File: src/rtl/seq_det_pkg.sv
// Shared types and sizing helpers for the parametrised serial pattern detector.
package seq_det_pkg;

  typedef enum logic [1:0] {
    IDLE = 2'd0,
    FILL = 2'd1,
    HUNT = 2'd2
  } state_e;

  localparam int PAT_W_MIN = 2;
  localparam int PAT_W_MAX = 16;
  localparam int CNT_W_MIN = 1;
  localparam int CNT_W_MAX = 32;

  // Width needed to hold a fill level of 0..pat_w inclusive.
  function automatic int fill_width(input int pat_w);
    return $clog2(pat_w + 1);
  endfunction

endpackage

File: src/rtl/seq_shift_window.sv
// PAT_W-bit compare window with a saturating fill level; clear wins over shift.
module seq_shift_window
  import seq_det_pkg::*;
#(
  parameter int PAT_W  = 4,
  parameter int FILL_W = fill_width(PAT_W)
) (
  input  logic              clock,
  input  logic              reset,
  input  logic              shift,
  input  logic              clear,
  input  logic              bit_in,
  output logic [PAT_W-1:0]  win,
  output logic [FILL_W-1:0] fill,
  output logic              full
);

  logic [PAT_W-1:0]  win_d,  win_q;
  logic [FILL_W-1:0] fill_d, fill_q;

  assign full = (fill_q == FILL_W'(PAT_W));
  assign win  = win_q;
  assign fill = fill_q;

  always_comb begin
    win_d  = win_q;
    fill_d = fill_q;
    if (clear) begin
      win_d  = '0;
      fill_d = '0;
    end else if (shift) begin
      win_d  = {win_q[PAT_W-2:0], bit_in};
      fill_d = full ? fill_q : fill_q + FILL_W'(1);
    end
  end

  always_ff @(posedge clock) begin
    if (reset) begin
      win_q  <= '0;
      fill_q <= '0;
    end else begin
      win_q  <= win_d;
      fill_q <= fill_d;
    end
  end

endmodule

File: src/rtl/seq_detector_param.sv
// Serial detector for a runtime-loaded PAT_W-bit pattern with overlap mode
// and a saturating match counter; all outputs registered.
module seq_detector_param
  import seq_det_pkg::*;
#(
  parameter int PAT_W = 4,
  parameter int CNT_W = 8
) (
  input  logic                          clock,
  input  logic                          reset,
  input  logic                          load,
  input  logic [PAT_W-1:0]              pattern,
  input  logic                          overlap,
  input  logic                          in_valid,
  input  logic                          in,
  output logic                          match,
  output logic [CNT_W-1:0]              match_count,
  output logic [fill_width(PAT_W)-1:0]  fill,
  output logic                          armed
);

  localparam int FILL_W = fill_width(PAT_W);

  if (PAT_W < PAT_W_MIN || PAT_W > PAT_W_MAX) begin : g_bad_pat_w
    $error("seq_detector_param: PAT_W out of range 2..16");
  end
  if (CNT_W < CNT_W_MIN || CNT_W > CNT_W_MAX) begin : g_bad_cnt_w
    $error("seq_detector_param: CNT_W out of range 1..32");
  end

  state_e           state_d, state_q;
  logic [PAT_W-1:0] pat_d, pat_q;
  logic             ovl_d, ovl_q;
  logic             match_d, match_q;
  logic [CNT_W-1:0] cnt_d, cnt_q;

  logic [PAT_W-1:0]  win;
  logic [FILL_W-1:0] win_fill;
  logic              win_full;
  logic              accept, nxt_full, hit, shift, clear;
  logic [PAT_W-1:0]  nxt_win;

  seq_shift_window #(.PAT_W(PAT_W), .FILL_W(FILL_W)) u_win (
    .clock  (clock),
    .reset  (reset),
    .shift  (shift),
    .clear  (clear),
    .bit_in (in),
    .win    (win),
    .fill   (win_fill),
    .full   (win_full)
  );

  // A load owns the cycle: any bit offered alongside it is discarded.
  always_comb begin
    accept   = in_valid && (state_q != IDLE) && !load;
    nxt_win  = {win[PAT_W-2:0], in};
    nxt_full = win_full || (win_fill == FILL_W'(PAT_W - 1));
    hit      = accept && nxt_full && (nxt_win == pat_q);
    shift    = accept;
    clear    = load || (hit && !ovl_q);
  end

  always_comb begin
    state_d = state_q;
    pat_d   = pat_q;
    ovl_d   = ovl_q;
    match_d = hit;
    cnt_d   = cnt_q;
    if (load) begin
      state_d = FILL;
      pat_d   = pattern;
      ovl_d   = overlap;
      match_d = 1'b0;
      cnt_d   = '0;
    end else begin
      case (state_q)
        FILL:    if (accept && nxt_full) state_d = HUNT;
        default: state_d = state_q;
      endcase
      // Non-overlapping mode restarts the fill after every match.
      if (hit && !ovl_q) state_d = FILL;
      if (hit && (cnt_q != {CNT_W{1'b1}})) cnt_d = cnt_q + CNT_W'(1);
    end
  end

  always_ff @(posedge clock) begin
    if (reset) begin
      state_q <= IDLE;
      pat_q   <= '0;
      ovl_q   <= 1'b0;
      match_q <= 1'b0;
      cnt_q   <= '0;
    end else begin
      state_q <= state_d;
      pat_q   <= pat_d;
      ovl_q   <= ovl_d;
      match_q <= match_d;
      cnt_q   <= cnt_d;
    end
  end

  assign match       = match_q;
  assign match_count = cnt_q;
  assign fill        = win_fill;
  assign armed       = (state_q != IDLE);

endmodule

File: config.mk
export PLATFORM = ihp-sg13g2
export DESIGN_NAME = seq_detector_param
export DESIGN_NICKNAME = d
export VERILOG_FILES = /design/src/rtl/seq_det_pkg.sv /design/src/rtl/seq_shift_window.sv /design/src/rtl/seq_detector_param.sv
export SDC_FILE = /design/constraint.sdc
export NUM_CORES = 1
export LEC_CHECK = 0
export ABC_AREA = 1
export BUFFER_PORTS_ARGS = -buffer_cell sg13g2_buf_4
export CAP_MARGIN = 15
export CORE_ASPECT_RATIO = 1.5
export CORE_MARGIN = 20
export CORE_UTILIZATION = 30
export CTS_BUF_LIST = sg13g2_buf_4 sg13g2_buf_8 sg13g2_buf_16
export DETAILED_ROUTE_END_ITERATION = 10
export GPL_TIMING_DRIVEN = 0
export SYNTH_ARGS = -nofsm -noshare
export SYNTH_HDL_FRONTEND = slang
export SYNTH_SLANG_ARGS = --single-unit
File: constraint.sdc
create_clock -name clock -period 3 [get_ports clock]
set_input_delay 0.6 -clock clock [delete_from_list [all_inputs] [get_ports clock]]
set_output_delay 0.6 -clock clock [all_outputs]
set_load 0.02 [all_outputs]
Word level (Yosys, flattened, before mapping)
Index checks and enable logic that the tools add are counted.
W data, S select, Z words.

storage, ports and cells
  input port bits = 10
  output and inout port bits = 13
  logic and storage cells = 39
  bits in registers = 22

cells by class
  reduce and logical (&&, ||, !) cells = 19
  $add $sub $neg = 2
  bitwise operators = 1
  equality and inequality tests = 5
  muxes and demuxes = 4

operator list
  operator               number
  $add A8 B1 Y8 const B  1
  $ne A8 B8 Y1 const B   1
  $logic_and A1 B1 Y1    6
  $reduce_and A2 Y1      3
  $reduce_bool A3 Y1     2
  $eq A4 B4 Y1           1
  $mux W1                4
  $reduce_or A2 Y1       2
  $add A3 B1 Y3 const B  1
  $eq A3 B2 Y1 const B   1
  $eq A3 B3 Y1 const B   1
  $reduce_or A3 Y1       1
  $eq A2 B1 Y1 const B   1
  $logic_not A1 Y1       2
  $logic_or A1 B1 Y1     2
  $reduce_bool A2 Y1     1
  $not A1 Y1             1

Logic depth before layout (Yosys ltp)
Gate-level depths: netlist of run 1.

  word-level depth = 8
  gate-level depth with buffers = 11
  mapped depth without buffers = 10

By module
Synthesis of run 1 repeated with hierarchy kept, for this count alone.

second synthesis, totals
  cell total of the unflattened synthesis = 155
  area, all modules = 2300.7 µm²

modules (own cells, without submodules)
  module              cells an instance  times used  area each (µm²)  seq. area each (µm²)
  seq_detector_param  120                1           1716.4           783.8
  seq_shift_window    35                 1           584.2            342.9

Worst setup path before layout of run 1
Ideal clock, no wire load.

  kind = input to register
  start = input in_valid
  end = register cnt_q[1], in the netlist match_count[1]
  library setup time = 119 ps
  path buffers = 1
  arrival time = 1209 ps
  data required time = 2881 ps
  stages on the path = 9
  path slack = 1672 ps
  cells stage by stage = nand2_2 > nor2_2 > nand2_2 > nor2_2 > buf_8 > nand2_2 > nor2b_2 > nor2_1 > nor2_2

on the way
  word-level cells in the longest chain between the ends = 5

ends and longest elaborated chain
  element                            line                      source
  start: declaration                 seq_detector_param.sv:14  input logic in_valid,
  $logic_and A1 B1 Y1 (2 in series)  seq_detector_param.sv:56  accept = in_valid && (state_q != IDLE) && !load;
  $logic_and A1 B1 Y1 (2 in series)  seq_detector_param.sv:59  hit = accept && nxt_full && (nxt_win == pat_q);
  $logic_and A1 B1 Y1                seq_detector_param.sv:83  if (hit && (cnt_q != {CNT_W{1'b1}})) cnt_d = cnt_q + CNT_W'(1);
  end signal: assignment             seq_detector_param.sv:99  cnt_q <= cnt_d;
  end: declaration                   seq_detector_param.sv:35  logic [CNT_W-1:0] cnt_d, cnt_q;

Every way passes these cells.
A chain may end at the register's enable or synchronous reset.

Final worst setup path of run 1
Ends and elaborated chain as after synthesis.

==> results of run 1 <==
## cell type report
class / count / area share
flip-flops and latches: 22 / 0.406
multi-input cells: 89 / 0.320
repair buffers: 23 / 0.120
tie cells: 22 / 0.0602
inverters: 16 / 0.0356
clock buffers: 5 / 0.0274
plain buffers: 4 / 0.0260
clock inverters: 2 / 0.00410
## path summary, 6_finish.rpt
kind         slack, ps  cells after the start               startpoint                     endpoint
max reg2reg       1660                     11  state_q[0]$_SDFFE_PP0P_  match_count[1]$_SDFFE_PP0P_
max               1470                     11                 in_valid  match_count[1]$_SDFFE_PP0P_
min reg2reg        300                      2  state_q[1]$_SDFFE_PP0P_      state_q[1]$_SDFFE_PP0P_
min                300                      2  state_q[1]$_SDFFE_PP0P_      state_q[1]$_SDFFE_PP0P_
## cell families (layout without fill, tap and decap cells)
kind of cell	count (synthesis)	after routing	synth area share
buf+inv	20	50	0.0779
simple gates	52	52	0.221
flops	22	22	0.514
xor+xnor	9	9	0.0623
compound gates	28	28	0.121
other cells	1	22	0.00346
## metrics by stage
step | utilization | hold slack [ps] | power, mW
2_1_floorplan | - | 274 | 0.426
3_3_place_gp | 0.384 | 289 | 0.437
3_5_place_dp | 0.386 | 295 | 0.438
4_1_cts | 0.399 | 308 | 0.567
5_1_grt | 0.399 | 331 | 0.584
6_report | 0.399 | 304 | 0.563
## cell usage in the layout, fill, tap and decap left out
master	count
a21oi_1	18
buf_1	3
buf_4	27
buf_8	2
dfrbpq_1	22
inv_1	16
inv_2	1
inv_4	1
nand2_1	14
nand2_2	5
nand2b_1	1
nand2b_2	1
nand3_1	9
nand3b_1	1
nand4_1	1
nor2_1	11
nor2_2	3
nor2b_2	1
nor3_1	3
nor3_2	1
nor4_1	1
o21ai_1	10
tiehi	22
xnor2_1	5
xor2_1	4
## registers in the layout, indices dropped and copies added (netlist names)
name / cells
u_win.win: 3
u_win.fill: 3
match_count: 8
state_q: 2
match: 1
ovl_q: 1
pat_q: 4
## worst max-delay path: cells and delay by family
kind / cells / cell delay (ps)
buffers and inverters: 3 / 360
and+or+nand+nor: 8 / 640
## per-layer routing
layer	GRT usage	vias up	wire length [µm]
Metal1	-	526	-
Metal2	0.0965	372	2130
Metal3	0.0480	4	1260
Metal4	0	0	10
Metal5	0	-	0
## power breakdown
group	switching (mW)	internal, mW	total [mW]
clock	0.0662	0.0635	0.130
sequential	0.00228	0.402	0.404
combinational	0.0160	0.0129	0.0289
==> summary.txt, run 1 <==
Clock tree
  – Clock Root Buffer: buf_4
  – H-tree depth: 2
  – CTS Buf Count: 5
  – Maximum buffer depth of the clock tree: 2
  – CTS-repair resized insts: 0
  – Clk sinks: 22
  – CTS clk-pin slew, worst paths: 40 ps
  – Post-CTS repair timing setup buffer count: 0
  – Hold_buf cts: 0
  – TritonCTS clock tree: done
  – Clock network latency to the later pin of the worst-skew pair: 190 ps

Global routing
  – Initial antenna violation count: 0
  – Vias in the first global route: 928
  – Largest net degree at the start of global routing: 9
  – Global route total overflow: 0
  – First-pass GRT wire length: ~5600 µm
  – GRT Total Usage: 0.0342

Synthesis
  – Synth cell count leaders: dfrbpq_1, a21oi_1, inv_1, nand2_1, nor2_1
  – Cell area after synthesis: roughly 2100 µm²
  – Area contributors post-synth: dfrbpq_1, a21oi_1, nand2_1, o21ai_1, nand3_1
  – Synth top area share: 0.514
  – Most frequent cell after synthesis: dfrbpq_1
  – Mapped Cells: 132
  – Top_reg_cell synth: dfrbpq_1
  – Synth Register Bits: 22
  – Yosys cell types: 25
  – Yosys warning total: 1
  – Sequential-to-total area share from yosys stat: 0.514
  – Syn_area_per_cell: 15.9 µm²
  – Leading area contributor after synthesis: dfrbpq_1

STA
  – Final setup fails: 0
  – Final max-slew violation count: 0
  – Max-fanout violation count: 0
  – FMAX: 0.656 GHz
  – Setup TNS: 0 ps
  – Worst setup margin: 1470 ps
  – Max Clock Skew: 2.23 ps
  – Fin. Hold Viols: 0
  – Tcrit/Tclk final: 0.508
  – Post-layout min period: 1530 ps
  – RSZ-0062 raised after global routing: false
  – Rel. slew slack: 0.910
  – Slew @ Worst Pin: between 200 and 250 ps

Floorplanning
  – Die width: 108 µm
  – Taps Inserted: 0
  – Rows: 26
  – I/O pin count: 23
  – Core ar.: between 6000 and 7000 µm²
  – Die ar.: 15400 µm²
  – Starting Density: 0.315
  – Die H: 142 µm

Placed design
  – GPL Wtd Cong: around 0.49
  – Worst slack, placed: between 1000 and 1500 ps
  – Post-DP HPWL: 2700 µm
  – Post-Place Cells: roughly 180
  – Port Buffer Count: 21
  – Area after DPL: roughly 2600 µm²

Detailed routing
  – Final WL: 3400 µm
  – Drc violations: 0
  – Drt first pass iters: 4
  – Wire length per cell: 18.6 µm
  – Antenna viol nets, final: 0
  – Number of DRC markers in iteration 0: 52
  – Vias post-DR: 902
  – Vias per inst: 4.93

Worst setup path
  – Critical-path top delay cell: buf_1
  – Type of the worst setup path: in2reg
  – CP max stage delay: 200 ps
  – Critical path arrival: 1600 ps
  – Worst EP required: 3080 ps
  – CP cell instances: buf_4 > nand2_2 > nor2_2 > nand2_2 > nor2_2 > buf_8 > buf_1 > nand2_2 > nor2b_2 > nor2_1 > nor2_2
  – Worst setup EP type: flip-flop
  – Crit-path max FO: 8
  – Worst Setup Start Kind: primary input

Cells and area
  – Finished Cell Area: around 2700 µm²
  – Final std cells w/o fill: 183
  – Multi-input logic area: about 850 µm²
  – Share of cells above drive strength 1: 0.230
  – Nets: a little under 200
  – Fill count: 425
  – Area Growth Syn to Fin: 26.5%
  – Reg area: between 1000 and 1500 µm²
  – N_diodes: 0

Power
  – Power Density: 212 nW/µm²
  – Leakage Power: 262 nW
  – VDD IR max: between 1 and 1.5 mV

Run
  – Max_cap viols: 0

Run status
  – Status: finished, final reports clean

Worst hold path
  – Hold crit path type: reg2reg
Note: power is estimated with default switching activity, not from simulation.
==> run 2: changes to the inputs <==
==> constraint.sdc (replaced) <==
create_clock -name clock -period 1.4 [get_ports clock]
set_input_delay 0.28 -clock clock [delete_from_list [all_inputs] [get_ports clock]]
set_output_delay 0.28 -clock clock [all_outputs]
set_load 0.02 [all_outputs]
==> summary.txt, run 2 (synthesized netlist as in run 1, its figures left out) <==
Floorplanning
  – Taps Inserted: 0 (unchanged)
  – Starting Density: 0.315 (unchanged)
  – I/O pin count: 23 (unchanged)
  – Die width: 108 µm (unchanged)
  – Rows: 26 (unchanged)
  – Die H: 142 µm (unchanged)
  – Die ar.: 15400 µm² (unchanged)
  – Core ar.: 6650 µm² (unchanged)

Detailed routing
  – Vias post-DR: 900 (was 902)
  – Drc violations: 0 (unchanged)
  – Vias per inst: 4.92 (was 4.93)
  – Final WL: 3400 µm (about the same)
  – Metal4 routed WL: 21 µm (was 10 µm)
  – Top Metal Used: Metal4 (unchanged)
  – Drt first pass iters: 4 (unchanged)
  – Wire length on Metal2: 2140 µm (was 2130 µm)
  – DR WL Metal3: 1240 µm (was 1260 µm)
  – Number of DRC markers in iteration 0: 56 (was 52)
  – Wire length per cell: 18.6 µm (about the same)
  – Antenna viol nets, final: 0 (unchanged)

Clock tree
  – Post-CTS repair timing setup buffer count: 0 (unchanged)
  – Clock network latency to the later pin of the worst-skew pair: 190 ps (about the same)
  – Clk sinks: 22 (unchanged)
  – Maximum buffer depth of the clock tree: 2 (unchanged)
  – H-tree depth: 2 (unchanged)
  – CTS-repair resized insts: 0 (unchanged)
  – Clock Root Buffer: buf_4 (unchanged)
  – TritonCTS clock tree: done (unchanged)
  – CTS Buf Count: 5 (unchanged)
  – Hold_buf cts: 0 (unchanged)
  – CTS clk-pin slew, worst paths: 40 ps (about the same)

Placed design
  – Post-DP HPWL: 2700 µm (unchanged)
  – GPL Wtd Cong: 0.493 (unchanged)
  – Port Buffer Count: 21 (unchanged)
  – Area after DPL: 2570 µm² (unchanged)

Worst setup path
  – Type of the worst setup path: reg2reg (was in2reg)
  – Critical path arrival: 1330 ps (was 1600 ps)
  – Worst setup EP type: flip-flop (unchanged)
  – Worst Setup Start Kind: flip-flop (was primary input)
  – Worst EP required: 1470 ps (was 3080 ps)
  – Crit-path max FO: 8 (unchanged)

Cells and area
  – Commonest non-fill, non-tap cell in the layout: buf_4 (unchanged)
  – Max reg flops: 8 (unchanged)
  – Share of cells above drive strength 1: 0.235 (was 0.230)
  – Area Growth Syn to Fin: 26.6% (was 26.5%)
  – N_diodes: 0 (unchanged)
  – Most frequent cells in the layout: buf_4, dfrbpq_1, tiehi (unchanged)
  – Nets: 193 (unchanged)
  – Finished Cell Area: 2650 µm² (about the same)

Power
  – Net Sw Frac: 0.150 (about the same)
  – Switching power: 0.180 mW (was 0.0844 mW)
  – Pint: 1.02 mW (was 0.478 mW)
  – Share of power burned in registers: 0.719 (was 0.718)
  – Power Density: 454 nW/µm² (was 212 nW/µm²)
  – Leakage Power: 262 nW (about the same)
  – VDD IR max: 2.61 mV (was 1.22 mV)
  – Logic pwr share: 0.052 (was 0.051)
  – Total Power: 1.20 mW (was 0.563 mW)
  – Clk pwr share: 0.230 (was 0.231)

STA
  – Fin. Hold Viols: 0 (unchanged)
  – Max-fanout violation count: 0 (unchanged)
  – Post-layout min period: 1260 ps
  – Final max-slew violation count: 0 (unchanged)
  – Rel. slew slack: 0.911 (was 0.910)
  – Slew @ Worst Pin: 224 ps (was 225 ps)
  – Max Clock Skew: 1.73 ps (was 2.23 ps)
  – Tcrit/Tclk final: 0.898
  – Final setup fails: 0 (unchanged)
  – FMAX: 0.795 GHz
  – Setup TNS: 0 ps (unchanged)
  – RSZ-0062 raised after global routing: false (unchanged)

Global routing
  – Initial antenna violation count: 0 (unchanged)
  – Global route total overflow: 0 (unchanged)
  – First-pass GRT wire length: 5580 µm (unchanged)
  – Vias in the first global route: 928 (unchanged)
  – Largest net degree at the start of global routing: 9 (unchanged)
  – GRT Total Usage: 0.0342 (unchanged)

Run
  – Max_cap viols: 0 (unchanged)

Worst hold path
  – Hold crit path type: in2reg (was reg2reg)

Run status
  – Status: finished, final reports clean (unchanged)
## run 2: cell count changes in the layout (fill, tap and decap cells not counted)
cell / previous run / this run
buf_2: 0 / 1
buf_1: 3 / 2
## run 2: through the flow
stage / cells / util / setup WS (ps) / hold slack (ps)
CTS: 183 / 0.399 / 61.0 / 212
global route: 183 / 0.399 / 26.1 / 208
global placement: 174 / 0.384 / 214 / 289
finish: 183 / 0.399 / 142 / 221
floorplan: 153 / - / 327 / 274
detailed placement: 176 / 0.386 / 0.589 / 295
## run 2: worst max-delay path: stages (launching register included)
cell	delay [ps]
dfrbpq_1	190
nand2b_2	100
nand2_2	90
nor2_2	160
nand2_2	80
nor2_2	90
buf_8	90
buf_2	130
nand2_2	70
nor2b_2	60
nor2_1	50
nor2_2	40
## run 2: final timing paths
path / start / end / slack, ps / cells after the start
max: state_q[0]$_SDFFE_PP0P_ / match_count[1]$_SDFFE_PP0P_ / 140 / 11
min: reset / state_q[0]$_SDFFE_PP0P_ / 220 / 2
max reg2reg: state_q[0]$_SDFFE_PP0P_ / match_count[1]$_SDFFE_PP0P_ / 140 / 11
min reg2reg: state_q[1]$_SDFFE_PP0P_ / state_q[1]$_SDFFE_PP0P_ / 300 / 2
## run 2: per-layer routing
layer | vias up | track usage
Metal4 | 0 | 0
Metal5 | - | 0
Metal3 | 8 | 0.0480
Metal2 | 368 | 0.0965
Metal1 | 524 | -
## run 2: power groups by stage
| stage | Sequential [mW] | Clock (mW) | Combinational [mW] |
|---|---|---|---|
| 6_report | 0.865 | 0.277 | 0.0620 |
| 5_1_grt | 0.865 | 0.316 | 0.0707 |
| 4_1_cts | 0.865 | 0.288 | 0.0622 |
| 3_5_place_dp | 0.876 | 0 | 0.0620 |
| 3_3_place_gp | 0.876 | 0 | 0.0609 |
| 2_1_floorplan | 0.875 | 0 | 0.0373 |
## run 2: layout make-up
cell class	instances	area [µm²]
tie cells	22	160
repair buffers	23	321
clock inverters	2	10.9
inverters	16	94.3
flip-flops and latches	22	1080
plain buffers	4	68.9
clock buffers	5	72.6
multi-input cells	89	849
fillers	425	4000
==> run 3: changes to the inputs <==
==> constraint.sdc (replaced) <==
create_clock -name clock -period 1.29 [get_ports clock]
set_input_delay 0.258 -clock clock [delete_from_list [all_inputs] [get_ports clock]]
set_output_delay 0.258 -clock clock [all_outputs]
set_load 0.02 [all_outputs]
==> summary.txt, run 3 (synthesized netlist as in run 1, its figures left out) <==
Run status
  – Status: finished, final reports clean (unchanged)

Clock tree
  – Clock network latency to the later pin of the worst-skew pair: 190 ps (about the same)
  – Maximum buffer depth of the clock tree: 2 (unchanged)
  – H-tree depth: 2 (unchanged)
  – Hold_buf cts: 0 (unchanged)
  – Clk sinks: 22 (unchanged)
  – CTS clk-pin slew, worst paths: 40 ps (about the same)
  – Clock Root Buffer: buf_4 (unchanged)
  – TritonCTS clock tree: done (unchanged)
  – CTS Buf Count: 5 (unchanged)

Worst setup path
  – Worst EP required: 1370 ps (was 1470 ps)
  – Worst Setup Start Kind: flip-flop (unchanged)
  – CP max stage delay: 190 ps (about the same)
  – Critical path arrival: 1280 ps (was 1330 ps)
  – Top delay family on crit path: simple AND/OR/NAND/NOR gates (unchanged)
  – Type of the worst setup path: reg2reg (unchanged)
  – Reg2reg setup slack: 90 ps (was 140 ps)
  – Worst setup EP type: flip-flop (unchanged)
  – Critical-path top delay cell: dfrbpq_1 (unchanged)
  – CP cell instances: nand2b_2 > nand2_2 > nor2_2 > nand2_2 > nor2_2 > buf_8 > buf_4 > nand2_2 > nor2b_2 > nor2_1 > nor2_2 (was nand2b_2 > nand2_2 > nor2_2 > nand2_2 > nor2_2 > buf_8 > buf_2 > nand2_2 > nor2b_2 > nor2_1 > nor2_2)
  – Buffers and inverters on the worst path: 2 (unchanged)
  – Crit-path max FO: 8 (unchanged)

Global routing
  – Vias in the first global route: 928 (unchanged)
  – GRT Total Usage: 0.0342 (unchanged)
  – Largest net degree at the start of global routing: 9 (unchanged)
  – First-pass GRT wire length: 5580 µm (unchanged)
  – Initial antenna violation count: 0 (unchanged)
  – Global route total overflow: 0 (unchanged)

Floorplanning
  – Die ar.: 15400 µm² (unchanged)
  – Die H: 142 µm (unchanged)
  – Taps Inserted: 0 (unchanged)
  – Rows: 26 (unchanged)
  – Starting Density: 0.315 (unchanged)
  – I/O pin count: 23 (unchanged)
  – Die width: 108 µm (unchanged)
  – Core ar.: 6650 µm² (unchanged)

Cells and area
  – N_diodes: 0 (unchanged)
  – Nets: 201 (was 193)
  – Most frequent cells in the layout: buf_4, dfrbpq_1, tiehi (unchanged)
  – Max reg flops: 8 (unchanged)
  – Post-layout util: 0.409 (was 0.399)
  – Share of cells above drive strength 1: 0.225 (was 0.235)
  – Final std cells w/o fill: 191 (was 183)
  – Area Growth Syn to Fin: 29.6% (was 26.6%)
  – Finished Cell Area: 2720 µm² (was 2650 µm²)
  – Commonest non-fill, non-tap cell in the layout: buf_4 (unchanged)

STA
  – Worst setup margin: 87.4 ps (was 142 ps)
  – Slew @ Worst Pin: 225 ps (was 224 ps)
  – Max-fanout violation count: 0 (unchanged)
  – Rel. slew slack: 0.910 (was 0.911)
  – Final setup fails: 0 (unchanged)
  – Tcrit/Tclk final: 0.932 (was 0.898)
  – Setup TNS: 0 ps (unchanged)
  – Fin. Hold Viols: 0 (unchanged)
  – Hold slack: 199 ps (was 221 ps)
  – FMAX: 0.832 GHz (was 0.795 GHz)
  – Final max-slew violation count: 0 (unchanged)
  – Post-layout min period: 1200 ps (was 1260 ps)
  – Max Clock Skew: 2.27 ps (was 1.73 ps)

Placed design
  – Post-Place Cells: 176 (unchanged)
  – Worst slack, placed: -87.4 ps (was 0.589 ps)
  – Port Buffer Count: 21 (unchanged)
  – GPL Wtd Cong: 0.493 (unchanged)
  – Area after DPL: 2570 µm² (unchanged)
  – Post-DP HPWL: 2700 µm (unchanged)

Power
  – VDD IR max: 2.84 mV (was 2.61 mV)
  – Total Power: 1.31 mW (was 1.20 mW)
  – Leakage Power: 259 nW (was 262 nW)
  – Power Density: 483 nW/µm² (was 454 nW/µm²)

Detailed routing
  – Final WL: 3540 µm (was 3400 µm)
  – Number of DRC markers in iteration 0: 46 (was 56)
  – Drt first pass iters: 4 (unchanged)
  – Vias per inst: 4.94 (was 4.92)
  – Wire length per cell: 18.5 µm (was 18.6 µm)
  – Antenna viol nets, final: 0 (unchanged)
  – Drc violations: 0 (unchanged)
  – Vias post-DR: 943 (was 900)

Worst hold path
  – Hold crit path type: in2reg (unchanged)

Run
  – Max_cap viols: 0 (unchanged)
[run 3: power by group]
part,internal (mW),switching (mW)
Clock,0.148,0.155
Sequential,0.934,0.00532
Combinational,0.0323,0.0385
[run 3: final cells by class]
| type | count | area, µm² |
|---|---|---|
| fill | 422 | 3930 |
| sequential | 22 | 1080 |
| multi-input combinational | 89 | 849 |
| timing repair buffer | 31 | 385 |
| tie | 22 | 160 |
| inverter | 16 | 94.3 |
| clock buffer | 5 | 72.6 |
| buffer | 4 | 68.9 |
| clock inverter | 2 | 10.9 |
[run 3: timing repair]
item                       in CTS  in global routing
pin swaps                       0                  1
setup buffers                   0                  8
gates resized for setup         1                  1
setup endpoints to repair       8                  8
cloned                          0                  0
[run 3: worst register-to-register path, stage delays in order (launching register included)]
cell	delay [ps]
dfrbpq_1	190
nand2b_2	100
nand2_2	100
nor2_2	140
nand2_2	70
nor2_2	90
buf_8	90
buf_4	120
nand2_2	50
nor2b_2	60
nor2_1	50
nor2_2	40
[run 3: path summary, 6_finish.rpt]
kind / start / cells after the start / endpoint
max reg2reg: state_q[0]$_SDFFE_PP0P_ / 11 / match_count[1]$_SDFFE_PP0P_
min: reset / 2 / state_q[0]$_SDFFE_PP0P_
max: state_q[0]$_SDFFE_PP0P_ / 11 / match_count[1]$_SDFFE_PP0P_
min reg2reg: state_q[1]$_SDFFE_PP0P_ / 2 / state_q[1]$_SDFFE_PP0P_
[run 3: layer usage]
metal	wire [µm]	up-vias	part of all wire	GRT usage
Metal4	15	0	0.0042	0
Metal2	2230	393	0.63	0.0965
Metal1	-	544	-	-
Metal5	0	-	0	0
Metal3	1290	6	0.36	0.0480
